$ cat src/rtl/alu_seq_ctrl.sv
// Multi-cycle ALU sequencer: one shared adder, iterative shift-add multiply, valid/ready handshakes.
// Optional build macro ALU_SEQ_MULT_EARLY_EXIT_EN ends a multiply once the remaining multiplier is zero.
module alu_seq_ctrl #(
  parameter int REG_BITS = 32,
  parameter int CNT_BITS = 6
) (
  input  logic                clk,
  input  logic                reset_n,
  input  logic                req_valid,
  output logic                req_ready,
  input  logic                alu_op,
  input  logic                alu_src,
  input  logic [2:0]          opcode2,
  input  logic [REG_BITS-1:0] operand1,
  input  logic [REG_BITS-1:0] operand2,
  output logic                resp_valid,
  input  logic                resp_ready,
  output logic [REG_BITS-1:0] result,
  output logic                busy
);

  typedef enum logic [1:0] {
    ST_IDLE = 2'd0,
    ST_EXEC = 2'd1,
    ST_MULT = 2'd2,
    ST_DONE = 2'd3
  } state_t;

  localparam logic [2:0] OPC_ADD  = 3'b000;
  localparam logic [2:0] OPC_SUB  = 3'b001;
  localparam logic [2:0] OPC_NEG  = 3'b010;
  localparam logic [2:0] OPC_MULT = 3'b011;
  localparam logic [2:0] OPC_AND  = 3'b100;
  localparam logic [2:0] OPC_OR   = 3'b101;
  localparam logic [2:0] OPC_XOR  = 3'b110;
  localparam logic [2:0] OPC_NOT  = 3'b111;
  localparam logic [2:0] CMP_EQ   = 3'b000;
  localparam logic [2:0] CMP_GT   = 3'b001;
  localparam logic [2:0] CMP_LEQ  = 3'b010;

  localparam logic [REG_BITS-1:0] ZERO_W   = {REG_BITS{1'b0}};
  localparam logic [CNT_BITS-1:0] CNT_ZERO = {CNT_BITS{1'b0}};
  localparam logic [CNT_BITS-1:0] CNT_ONE  = {{(CNT_BITS-1){1'b0}}, 1'b1};
  localparam logic [CNT_BITS-1:0] CNT_LAST = CNT_BITS'(REG_BITS - 1);

  function automatic logic [REG_BITS-1:0] zext1(input logic b);
    return {{(REG_BITS-1){1'b0}}, b};
  endfunction

  state_t                state_r;
  state_t                state_next_s;
  logic                  op_r;
  logic                  src_r;
  logic [2:0]            opc_r;
  // op1_r doubles as the multiplicand and op2_r as the multiplier during MULT
  logic [REG_BITS-1:0]   op1_r;
  logic [REG_BITS-1:0]   op2_r;
  logic [REG_BITS-1:0]   acc_r;
  logic [CNT_BITS-1:0]   cnt_r;
  logic [REG_BITS-1:0]   result_r;
  logic                  resp_valid_r;
  logic                  req_ready_r;
  logic                  busy_r;

  logic                  accept_s;
  logic                  is_mult_s;
  logic                  mult_last_s;
  logic [REG_BITS-1:0]   add_a_s;
  logic [REG_BITS-1:0]   add_b_s;
  logic                  add_cin_s;
  logic [REG_BITS-1:0]   sum_s;
  logic [REG_BITS-1:0]   sel_s;
  logic [REG_BITS-1:0]   exec_res_s;
  logic [REG_BITS-1:0]   acc_next_s;
  logic [REG_BITS-1:0]   mplier_next_s;

  assign accept_s      = req_valid && (state_r == ST_IDLE);
  assign is_mult_s     = (alu_op == 1'b0) && (opcode2 == OPC_MULT);
  assign sel_s         = src_r ? op2_r : op1_r;
  assign sum_s         = add_a_s + add_b_s + zext1(add_cin_s);
  assign acc_next_s    = op2_r[0] ? sum_s : acc_r;
  assign mplier_next_s = {1'b0, op2_r[REG_BITS-1:1]};

`ifdef ALU_SEQ_MULT_EARLY_EXIT_EN
  assign mult_last_s = (cnt_r == CNT_LAST) || (mplier_next_s == ZERO_W);
`else
  assign mult_last_s = (cnt_r == CNT_LAST);
`endif

  assign req_ready  = req_ready_r;
  assign busy       = busy_r;
  assign resp_valid = resp_valid_r;
  assign result     = result_r;

  // Shared adder operand steering: comparator computes op2 - op1, sub computes op1 - op2
  always_comb begin
    add_a_s   = op1_r;
    add_b_s   = op2_r;
    add_cin_s = 1'b0;
    if (state_r == ST_MULT) begin
      add_a_s = acc_r;
      add_b_s = op1_r;
    end else if (op_r) begin
      add_a_s   = op2_r;
      add_b_s   = ~op1_r;
      add_cin_s = 1'b1;
    end else if (opc_r == OPC_SUB) begin
      add_b_s   = ~op2_r;
      add_cin_s = 1'b1;
    end else begin
      add_a_s   = op1_r;
      add_b_s   = op2_r;
      add_cin_s = 1'b0;
    end
  end

  // Single-cycle result selection for the EXEC state
  always_comb begin
    exec_res_s = ZERO_W;
    if (op_r) begin
      case (opc_r)
        CMP_EQ:  exec_res_s = zext1(op1_r == op2_r);
        CMP_GT:  exec_res_s = zext1(sum_s[REG_BITS-1]);
        CMP_LEQ: exec_res_s = zext1(~sum_s[REG_BITS-1]);
        default: exec_res_s = ZERO_W;
      endcase
    end else begin
      case (opc_r)
        OPC_ADD:  exec_res_s = sum_s;
        OPC_SUB:  exec_res_s = sum_s;
        OPC_NEG:  exec_res_s = ~sel_s;
        OPC_MULT: exec_res_s = ZERO_W;
        OPC_AND:  exec_res_s = op1_r & op2_r;
        OPC_OR:   exec_res_s = op1_r | op2_r;
        OPC_XOR:  exec_res_s = op1_r ^ op2_r;
        OPC_NOT:  exec_res_s = zext1(sel_s == ZERO_W);
        default:  exec_res_s = ZERO_W;
      endcase
    end
  end

  // Next-state logic
  always_comb begin
    state_next_s = state_r;
    case (state_r)
      ST_IDLE: begin
        if (accept_s) begin
          state_next_s = is_mult_s ? ST_MULT : ST_EXEC;
        end else begin
          state_next_s = ST_IDLE;
        end
      end
      ST_EXEC: state_next_s = ST_DONE;
      ST_MULT: begin
        if (mult_last_s) begin
          state_next_s = ST_DONE;
        end else begin
          state_next_s = ST_MULT;
        end
      end
      ST_DONE: begin
        if (resp_ready) begin
          state_next_s = ST_IDLE;
        end else begin
          state_next_s = ST_DONE;
        end
      end
      default: state_next_s = ST_IDLE;
    endcase
  end

  // State register
  always_ff @(posedge clk) begin
    if (!reset_n) begin
      state_r <= ST_IDLE;
    end else begin
      state_r <= state_next_s;
    end
  end

  // Datapath registers, handshake outputs and the multiply loop
  always_ff @(posedge clk) begin
    if (!reset_n) begin
      op_r         <= 1'b0;
      src_r        <= 1'b0;
      opc_r        <= 3'b000;
      op1_r        <= ZERO_W;
      op2_r        <= ZERO_W;
      acc_r        <= ZERO_W;
      cnt_r        <= CNT_ZERO;
      result_r     <= ZERO_W;
      resp_valid_r <= 1'b0;
      req_ready_r  <= 1'b1;
      busy_r       <= 1'b0;
    end else begin
      req_ready_r <= (state_next_s == ST_IDLE);
      busy_r      <= (state_next_s != ST_IDLE);
      case (state_r)
        ST_IDLE: begin
          if (accept_s) begin
            op_r  <= alu_op;
            src_r <= alu_src;
            opc_r <= opcode2;
            op1_r <= operand1;
            op2_r <= operand2;
            acc_r <= ZERO_W;
            cnt_r <= CNT_ZERO;
          end
        end
        ST_EXEC: begin
          result_r     <= exec_res_s;
          resp_valid_r <= 1'b1;
        end
        ST_MULT: begin
          acc_r <= acc_next_s;
          op1_r <= {op1_r[REG_BITS-2:0], 1'b0};
          op2_r <= mplier_next_s;
          cnt_r <= cnt_r + CNT_ONE;
          if (mult_last_s) begin
            result_r     <= acc_next_s;
            resp_valid_r <= 1'b1;
          end
        end
        ST_DONE: begin
          if (resp_ready) begin
            resp_valid_r <= 1'b0;
          end
        end
        default: begin
          resp_valid_r <= 1'b0;
        end
      endcase
    end
  end

endmodule

$ cat config.mk
export PLATFORM = ihp-sg13g2
export DESIGN_NAME = alu_seq_ctrl
export DESIGN_NICKNAME = d
export VERILOG_FILES = /design/src/rtl/alu_seq_ctrl.sv
export SDC_FILE = /design/constraint.sdc
export NUM_CORES = 1
export LEC_CHECK = 0
export ABC_AREA = 1
export BUFFER_PORTS_ARGS = -buffer_cell sg13g2_buf_2
export CAP_MARGIN = 20
export CORE_UTILIZATION = 35
export CTS_BUF_LIST = sg13g2_buf_4
export CTS_CLUSTER_DIAMETER = 100
export DETAILED_ROUTE_END_ITERATION = 6
export PLACE_DENSITY = 0.61
export SKIP_CTS_REPAIR_TIMING = 1
export SKIP_LAST_GASP = 1
export SLEW_MARGIN = 20
export SYNTH_ARGS = -nofsm -noshare
export SYNTH_HDL_FRONTEND = slang
export SYNTH_SLANG_ARGS = --single-unit
export TNS_END_PERCENT = 10
$ cat constraint.sdc
create_clock -name clk -period 6.5 [get_ports clk]
set_input_delay 0.975 -clock clk [delete_from_list [all_inputs] [get_ports clk]]
set_output_delay 0.975 -clock clk [all_outputs]
set_load 0.005 [all_outputs]
After elaboration in Yosys (flattened, before gate mapping)
Cells that the tools add are included.
- register bits: 144
- bits of input ports: 73
- output and inout port bits: 35
- word-level logic and storage cells: 85
- add/sub/neg operators: 3
- equal/unequal tests: 16
- multiplexer cells: 31
- bitwise gates (word level): 8
- reductions and logical operators: 15
- operator list (kind ; number):
    two-way mux 32 bit ; 12
    one-hot mux 32 bit (2 select lines) ; 4
    one-hot mux 32 bit (7 select lines) ; 1
    inverter 32 bit ; 3
    adder 32 x 1 -> 32 bit ; 1
    adder 32 bit ; 1
    AND 32 bit ; 1
    equality test 32 bit ; 1
    logical NOT 32 bit ; 1
    OR 32 bit ; 1
    XOR 32 bit ; 1
    equality test 3 bit (second input constant) ; 4
    one-hot mux 6 bit (2 select lines) ; 1
    equality test 3 x 2 -> 1 bit (second input constant) ; 3
    one-hot mux 2 bit (4 select lines) ; 1
    adder 6 x 1 -> 6 bit (second input constant) ; 1
    equality test 6 x 5 -> 1 bit (second input constant) ; 1
    two-way mux 1 bit ; 6
    two-way mux 2 bit ; 3
    two-way mux 6 bit ; 1
    inequality test 2 bit (second input constant) ; 3
    one-hot mux 1 bit (3 select lines) ; 2
    AND reduction 2 bit ; 3
    nonzero test 2 bit ; 3
    10 further kinds ; 14

Logic depth before layout (Yosys ltp)
Gate-level depths: netlist (run 1).
- word-level depth: 10
- mapped depth: 44
- depth with buffers taken out: 44

Worst setup path after synthesis (run 1)
No wires, ideal clock.
- path type: register to register
- from: register state_r[0]
- to: register result_r[31] (netlist: result[31])
- library setup time: 0.122 ns
- data arrival time: 2.610 ns
- data required time: 6.378 ns
- setup slack: 3.767 ns
- cell stages (with the launch flop): 43
- path buffers: 2
- period minus slack after synthesis: 2.733 ns
- cells stage by stage: dfrbpq_1 inv_4 nand2_1 buf_4 buf_4 nand3_1 nand3_1 a21oi_2 o21ai_1 nand2_2 nand2_2 nand2_2 nand2_1 nand3_1 nand2_2 nand2_2 nand2_2 nand2_1 (+7 left out) nand2_2 nand2_2 nand2_1 nand2_2 nand2_2 nand2_2 nand2_2 nand2_2 nand2_1 nand2_2 nand3_1 nand2_2 nand2_2 nand3_1 nand2_2 o21ai_1 nand2_1 a21oi_2
- cells in the longest elaborated chain, start to end: 7
- ends and longest elaborated chain (element ; line ; source):
    from (decl) ; 50 ; state_t state_r;
    from (signal assigned) ; 177 ; state_r <= state_next_s;
    equality test 2 bit ; 100, 198 ;
    two-way mux 32 bit ; 100 ; if (state_r == ST_MULT) begin
    adder 32 bit ; 80 ; assign sum_s = add_a_s + add_b_s + zext1(add_cin_s);
    adder 32 x 1 -> 32 bit ; 80 ;
    one-hot mux 32 bit (7 select lines) or two-way mux 32 bit (tied branches) ; 128, 81 ;
    two-way mux 32 bit (on tied branches) ; 120, 219 ;
    one-hot mux 32 bit (2 select lines) ; 198 ; case (state_r)
    to (signal assigned) ; 211 ; result_r <= exec_res_s;
    to (signal assigned) ; 220 ; result_r <= acc_next_s;
    to (decl) ; 60 ; logic [REG_BITS-1:0] result_r;
Parallel ways exist; a longest one is shown, timed or not. The select of a mux whose other input is x is not followed.
A chain may end at the register's enable or synchronous reset.

Worst setup path after layout (run 1)
Ends and elaborated chain as after synthesis.

==> results.md, run 1 <==
* Status: finished, violations left
* Failing checks: max-fanout violations
* Metal3 Usage GRT at roughly 16%
* Vias per inst at slightly above 6
* Diodes inserted at 0
* WP buf/inv at 9
* Most frequent cells in the layout: nand2_1, nor2_1, o21ai_1, inv_1, buf_1
* Worst Setup EP: result[31]
* Root buf cell: buf_4
* DR DRC count at 0
* CP most frequent cell: nand2_2
* Synth Instances at around 1,900
* Clock latency on the worst-skew pair at between 0.4 and 0.5 ns
* Footprint of the multi-input gates at around 12,000 um2
* DRT Pass-1 Iters at 4
* Commonest non-fill, non-tap cell in the layout: nand2_1
* Critical path required time at between 6 and 7 ns
* Filler instances at just over 4,000
* Sequential share of the synthesized area at 32.1%
* Setup crit start kind: register
* Number of global-route vias before repair at approximately 13,000
* GP Congestion at between 0.5 and 0.6
* Max_slew headroom at between 70% and 80%
* R2r setup slk at 2.77 ns
* Worst Path Max Fanout at 8
* FF-to-FF Start: state_r[0]
* Pleak at between 2000 and 2500 nW
* Tmin final at between 3 and 4 ns
* Slowest-stage cell, CP: dfrbpq_1
* Share of cells above drive strength 1 at 10.5%
* Tapcells at 0
* Initial Util at 35.8%
* Gr usage total at around a tenth
* Max cap viols at 0
* Cell family with most CP delay: simple AND/OR/NAND/NOR gates
* Levels on crit path at 37
* Setup Viol. Count Final at 0
* Post-Syn Area at 22,000 um2
* Die area at about 82,000 um2
* Chip height at between 200 and 300 um
* F_max at about 0.27 GHz
* PortBufs at around 110
* Worst Tran Pin Value at around 0.66 ns
* DR WL/cell at roughly 27 um
* CP endpoint kind: register
* RSZ-0062 raised after global routing: no
* Pwr Density at around 130 nW/um2
* Core area at a little over 60,000 um2
* R2R cell count at 37
* Row cnt at 65
* Ports at between 100 and 150
* Worst-path clk slew at ~0.050 ns
* Vias at between 10,000 and 15,000
* Ys Warns at 1
* Final HPWL DP at approximately 47,000 um
* Register area at 7050 um2
* TritonCTS buffer count at around 50
* Detail Route Antenna Nets at 0
* Unique masters post-synth at 34
* Final hold viol count at 0
* Clock buffer depth at 3
* Metal4 Use GR at 0.484%
* Maximum vdd drop at slightly below 3000 uV
* Slowest stage delay, CP at between 0.2 and 0.25 ns
* Fin nets at approximately 2,200
* CTS tree: done
* Synth Register Bits at around 140
* Metal2 Track Usage GR at roughly 22%
* Critical path data arrival time at 4.02 ns
* Largest net degree at the start of global routing at 17
* Skew final at about 0.02 ns
* Global routing's busiest layer: Metal2
* Setup TNS at 0 ns
* Ys flop type: dfrbpq_1
* Drt first-iter violations at between 800 and 900
* Hold_ws at between 0.3 and 0.4 ns
* Max-fanout violation count at 1
* Critical setup path kind: reg -> reg
* DIE WIDTH at 286 um
* Antenna violations before repair at 0
* Worst reg2reg endpoint: result[31]
* Layout area overhead at 11.0%
* CP Launch Point: state_r[0]
* Mean Syn Cell Area at approximately 12 um2
* First-pass GRT wire length at roughly 89,000 um
* Gr ovfl total at 0
* Total Wirelength at 58,400 um
* H-tree lvl count at 5
* Clock sink count at 144
* Hold Crit Class: reg -> reg
* Slew Limit Fails at 0
* Tcrit/Tclk final at 57.3%
-- stage by stage --
stage	cell area, um2	setup WS, ns	cells	utilization [%]	power, mW
after global routing	24400	2.40	2153	39.7	3.45
after CTS	24400	2.83	2153	39.7	3.23
final	24400	2.77	2153	39.7	3.24
after floorplan	23000	3.77	2008	-	2.34
after global placement	23600	2.94	2088	38.4	2.66
after detailed placement	23600	2.85	2088	38.4	2.68
-- worst min-delay path: stages (launching register included) --
cell and delay [ns]:
dfrbpq_1 0.18, a21oi_1 0.07, nor2_1 0.03
-- per-layer routing --
layer	routed length (um)	vias to the layer above
Metal3	26800	434
Metal2	28600	6023
Metal4	2880	0
Metal1	-	6700
Metal5	0	-
-- logic make-up (layout without fill, tap and decap cells) --
kind of cell	after synthesis	count (layout)	share of synthesized area, %
other cells	1	144	0.0330
flops	144	144	32.1
compound gates	491	491	23.4
buf+inv	352	497	11.2
xor+xnor	35	35	2.31
simple gates	842	842	30.9
-- worst min-delay path by stage --
| stage | from | endpoint | slack, ns | depth (start not counted) |
|---|---|---|---|---|
| global placement | cnt_r[5] | cnt_r[5] | 0.29 | 2 |
| global route | result[10] | result[10] | 0.32 | 2 |
| finish | result[10] | result[10] | 0.31 | 2 |
| detailed placement | result[1] | result[1] | 0.30 | 2 |
| CTS | result[1] | result[1] | 0.31 | 2 |
| floorplan | cnt_r[0] | cnt_r[0] | 0.28 | 1 |
-- power by group --
part / internal, mW / switching [mW]
clock network: 0.283 / 0.265
logic: 0.444 / 0.813
registers: 1.34 / 0.0961
total: 2.06 / 1.17
-- registers in the layout (all words and copies together), names as in the netlist --
register / flops
acc_r: 32
state_r: 2
opc_r: 3
busy: 1
req_ready: 1
result: 32
op2_r: 32
resp_valid: 1
op_r: 1
cnt_r: 6
op1_r: 32
src_r: 1
-- Yosys cell counts (26+ instances only) --
cell | number | share of area, %
a21oi_1 | 124 | 5.1
inv_1 | 158 | 3.9
nor2b_1 | 45 | 1.9
a221oi_1 | 96 | 6.3
dfrbpq_1 | 144 | 32
nand2b_1 | 72 | 3.0
o21ai_1 | 213 | 8.8
nand3_1 | 64 | 2.6
nor2_1 | 248 | 8.2
buf_1 | 154 | 5.1
a22oi_1 | 31 | 1.5
nand2_1 | 311 | 10
xnor2_1 | 26 | 1.7
nand2_2 | 46 | 2.3
-- area by class of cell --
type,instances,share of cell area [%]
clock buffers,49,2.91
clock inverters,16,0.357
inverters,166,3.79
multi-input cells,1368,51.0
repair buffers,266,8.71
flip-flops and latches,144,28.9
tie cells,144,4.28
Power figures use the tool's default switching activity.
==> run 2: changes to the inputs <==
==> constraint.sdc (replaced) <==
create_clock -name clk -period 3.53 [get_ports clk]
set_input_delay 0.5295 -clock clk [delete_from_list [all_inputs] [get_ports clk]]
set_output_delay 0.5295 -clock clk [all_outputs]
set_load 0.005 [all_outputs]
==> run 2 against run 1 <==
Via count is 0.69% higher. The run still ends with max-fanout violations unresolved. Sequential power rose by 85%. Non-clock buffer count up 22. Critical endpoint unchanged.
==> results.md, run 2 (synthesis results as in run 1) <==
* Status: finished, violations left
* Failing checks: max-fanout violations
* CP most frequent cell: nand2_2
* Commonest non-fill, non-tap cell in the layout: nand2_1
* Root buf cell: buf_4
* Vias at between 10,000 and 15,000
* Worst Tran Pin Value at 0.455 ns
* RSZ-0062 raised after global routing: no
* Gr usage total at 9.23%
* Ports at approximately 110
* DRT Pass-1 Iters at 5
* Layout area overhead at 12.0%
* Worst setup slack after placement at about 0.17 ns
* Clock buffer depth at 3
* Worst Path Max Fanout at 8
* Total power at between 5 and 6 mW
* Diodes inserted at 0
* Most frequent cells in the layout: nand2_1, nor2_1, o21ai_1, inv_1, buf_1
* Pleak at ~2300 nW
* Hold Crit Class: reg -> reg
* Gr ovfl total at 0
* Slowest stage delay, CP at 0.22 ns
* Critical path data arrival time at roughly 3.5 ns
* WL Metal3 at 26,800 um
* Max_slew headroom at roughly four fifths
* Hold depth at 2
* Drt first-iter violations at 800
* H-tree lvl count at 5
* Max cap viols at 0
* Initial Util at roughly 36%
* Vias per inst at about 6
* Core area at roughly 60,000 um2
* FF-to-FF Start: state_r[0]
* Critical path required time at around 3.8 ns
* Antenna violations before repair at 0
* Die area at a little over 80,000 um2
* Tapcells at 0
* Row cnt at between 60 and 70
* Hold_ws at 0.308 ns
* Setup crit start kind: register
* Placed Cells at 2,100
* Critical setup path kind: reg -> reg
* DIE WIDTH at about 290 um
* Filler instances at slightly above 4,000
* Cell Area, Placed at 23,700 um2
* Detail Route Antenna Nets at 0
* PortBufs at approximately 110
* Worst reg2reg endpoint: result[31]
* Setup TNS at 0 ns
* Tcrit/Tclk final at between 90% and 100%
* Number of global-route vias before repair at 13,000
* Total Wirelength at ~58,000 um
* WL Metal4 at between 3000 and 4000 um
* Share of cells above drive strength 1 at between 10 and 15%
* Largest net degree at the start of global routing at 17
* Worst-path clk slew at 0.04 ns
* TritonCTS buffer count at roughly 50
* DR WL/cell at around 27 um
* Min setup slack post-route at roughly 0.28 ns
* F_max at 0.308 GHz
* Clock sink count at 144
* Pwr Density at about 240 nW/um2
* Tmin final at 3.25 ns
* Maximum vdd drop at approximately 9600 uV
* R2r setup slk at around 0.28 ns
* R2R cell count at 37
* First-pass GRT wire length at 88,300 um
* Clock latency on the worst-skew pair at ~0.42 ns
* Core Util, Final at 40.1%
* Hold_sp: result[16]
* DR DRC count at 0
* Chip height at between 200 and 300 um
* Final Instance Area at 24,600 um2
* GP Congestion at 0.498
* Final HPWL DP at 46,900 um
* Metal2 Routed Length at 28,200 um
* CP endpoint kind: register
* Setup Viol. Count Final at 0
* Skew final at ~0.018 ns
* Hold EP: result[16]
* Fin cells at between 2,000 and 2,500
* Slew Limit Fails at 0
* CTS tree: done
* Fin nets at 2,234
* Slowest-stage cell, CP: dfrbpq_1
* Max-fanout violation count at 1
* Final hold viol count at 0
==> run 2: per-layer routing <==
layer   GRT usage (%)  vias up  share of wire (%)
Metal1              -     6751                  -
Metal2           21.7     6042                 49
Metal3           15.5      453                 46
Metal4          0.374        2                5.2
Metal5              0        -              0.041
==> run 2: worst max path at each step <==
stage,from,endpoint
2_1_floorplan,state_r[0],result[31]
3_3_place_gp,state_r[0],result[31]
3_5_place_dp,state_r[0],result[31]
4_1_cts,state_r[0],result[31]
5_1_grt,op1_r[0],result[30]
6_report,state_r[0],result[31]
==> run 2: report_power, final <==
part,total (mW),internal [mW],switching (mW)
logic,2.34,0.840,1.50
clock network,1.00,0.521,0.481
registers,2.64,2.46,0.174
total,5.98,3.82,2.15
==> run 2: cell type report <==
cell class                      instances  area, um2  area share (%)
Timing Repair Buffer                  288       2330            9.47
Inverter                              166        925            3.76
Tie cell                              144       1050            4.25
Clock inverter                         16       87.1           0.354
Sequential cell                       144       7060            28.7
Clock buffer                           49        711            2.89
Multi-Input combinational cell       1368      12500            50.6
==> run 2: critical path: cells and delay by family (launching register included) <==
kind / cells / cell delay [ns]
and+or+nand+nor: 27 / 1.78
buffers and inverters: 7 / 0.89
AOI/OAI and AO/OA: 3 / 0.24
DFF: 1 / 0.22
==> run 3: changes to the inputs <==
--- a/config.mk
+++ b/config.mk
@@ -9,9 +9,10 @@
 export BUFFER_PORTS_ARGS = -buffer_cell sg13g2_buf_2
 export CAP_MARGIN = 20
 export CORE_UTILIZATION = 35
-export CTS_BUF_LIST = sg13g2_buf_4
+export CTS_BUF_LIST = sg13g2_buf_4 sg13g2_buf_8
 export CTS_CLUSTER_DIAMETER = 100
 export DETAILED_ROUTE_END_ITERATION = 6
+export MAX_ROUTING_LAYER = Metal4
 export PLACE_DENSITY = 0.61
 export SKIP_CTS_REPAIR_TIMING = 1
 export SKIP_LAST_GASP = 1
==> constraint.sdc (replaced) <==
create_clock -name clk -period 3.75 [get_ports clk]
set_input_delay 0.5625 -clock clk [delete_from_list [all_inputs] [get_ports clk]]
set_output_delay 0.5625 -clock clk [all_outputs]
set_load 0.005 [all_outputs]
==> run 3 against run 2 <==
The flow still finishes with violations (max-fanout violations). Total power increased by 3.6%. Sequential cell count unchanged. First-iteration DRC count decreased by 8.5%. Core utilization rose by 0.51 points. Sequential power is 6% lower. Critical path depth decreased by 3. Critical path type unchanged. Largest power group unchanged.
==> results.md, run 3 (synthesis results as in run 1) <==
* Status: finished, violations left
* Failing checks: max-fanout violations
* Setup crit start kind: register
* Filler instances at a little over 4,000
* Min setup slack post-route at 0.247 ns
* Total Wirelength at just under 60,000 um
* DR DRC count at 0
* Tapcells at 0
* Clock sink count at 144
* Pwr Density at 248 nW/um2
* FF-to-FF Start: op_r
* CP endpoint kind: register
* Setup Viol. Count Final at 0
* Gr usage total at between 10% and 20%
* Root buf cell: buf_8
* Clock buffer depth at 3
* Worst Path Max Fanout at 8
* Core Util, Final at 40.6%
* F_max at between 0.2 and 0.3 GHz
* GP Congestion at ~0.61
* Tcrit/Tclk final at between 90% and 100%
* Tmin final at roughly 3.5 ns
* Skew final at between 0.009 and 0.01 ns
* Gr ovfl total at 0
* DRT Pass-1 Iters at 5
* Worst setup slack after placement at approximately 0.35 ns
* Detail Route Antenna Nets at 0
* Placed Cells at between 2,000 and 2,500
* Ports at 108
* Final HPWL DP at around 47,000 um
* Clock power share at between 20 and 25%
* Max-fanout violation count at 1
* Final hold viol count at 0
* RSZ-0062 raised after global routing: yes
* Clock latency on the worst-skew pair at between 0.3 and 0.4 ns
* Hold_sp: cnt_r[5]
* Largest net degree at the start of global routing at 17
* DR WL/cell at ~27 um
* Chip height at roughly 290 um
* Total power at just over 6 mW
* Drt first-iter violations at roughly 730
* Core area at between 60,000 and 70,000 um2
* Comb power frac at a little over a third
* Number of global-route vias before repair at around 13,000
* Critical path required time at slightly below 4 ns
* Most frequent cells in the layout: nand2_1, nor2_1, o21ai_1, inv_1, buf_1
* Fin nets at about 2,200
* H-tree lvl count at 5
* Internal at between 4 and 5 mW
* Critical path data arrival time at 3.70 ns
* WL Metal3 at about 27,000 um
* Slowest stage delay, CP at 0.24 ns
* Share of cells above drive strength 1 at 10.7%
* TritonCTS buffer count at 49
* Pleak at between 2000 and 2500 nW
* Metal2 Routed Length at between 20,000 and 30,000 um
* Switch share at about 34%
* Row cnt at 65
* First-pass GRT wire length at between 80,000 and 90,000 um
* CTS tree: done
* Sequential share of power at approximately 40%
* CP most frequent cell: nand2_2
* CP Launch Point: op_r
* Hold Crit Class: reg -> reg
* Maximum vdd drop at between 10,000 and 15,000 uV
* Die area at a little over 80,000 um2
* Diodes inserted at 0
* Switching pwr at 2.12 mW
* Worst Tran Pin Value at between 0.4 and 0.5 ns
* Vias at between 10,000 and 15,000
* WL Metal4 at between 2000 and 2500 um
* DIE WIDTH at between 200 and 300 um
* Max cap viols at 0
* PortBufs at around 110
* Slew Limit Fails at 0
* Initial Util at between 30% and 40%
* Critical setup path kind: reg -> reg
* Antenna violations before repair at 0
* Slowest-stage cell, CP: dfrbpq_1
* Worst-path clk slew at roughly 0.030 ns
* Vias per inst at between 6 and 7
* Fin cells at about 2,200
* Max_slew headroom at between 80 and 90%
* Commonest non-fill, non-tap cell in the layout: nand2_1
* Layout area overhead at 13.4%
==> run 3: final cells by class <==
cell class              instances  area, um2  share of cell area (%)
inverters                     166        925                    3.71
flip-flops and latches        144       7050                    28.3
clock buffers                  49       1160                    4.64
tie cells                     144       1050                    4.19
repair buffers                274       2210                    8.86
multi-input cells            1368      12500                    49.9
clock inverters                16       87.1                   0.349
==> run 3: per-stage QoR <==
stage                     cell area (um2)  hold WS, ns  TNS, ns
final                               24900        0.301        0
after global routing                24900        0.316  -0.0217
after CTS                           24900        0.307        0
after detailed placement            23700        0.298        0
after global placement              23700        0.293        0
after floorplan                     23000        0.277        0
==> run 3: metal layers <==
layer / global-route usage, % / share of wire (%)
Metal2: 21.8 / 49
Metal5: - / 0
Metal4: 0.284 / 4.3
Metal3: 15.7 / 47
==> run 3: power groups by stage <==
stage,registers [mW],clock network (mW),logic (mW)
global placement,2.50,0,2.13
global route,2.51,1.62,2.44
floorplan,2.37,0,1.68
detailed placement,2.51,0,2.15
finish,2.49,1.52,2.19
CTS,2.49,1.54,2.16
==> run 3: worst paths after layout <==
kind                                   end  slack, ns  cells past startpoint
worst max-delay path            result[27]       0.25                     34
worst min-delay path              cnt_r[5]       0.30                      2
worst max register to register  result[27]       0.25                     34
worst min register to register    cnt_r[5]       0.30                      2
==> run 3: worst max-delay path: cells and delay by family (launching register included) <==
kind	cells	cell delay [ns]
and+or+nand+nor	21	1.29
buffers and inverters	7	1.13
AOI/OAI and AO/OA	5	0.59
DFF	1	0.24
xor gates and xnor gates	1	0.09
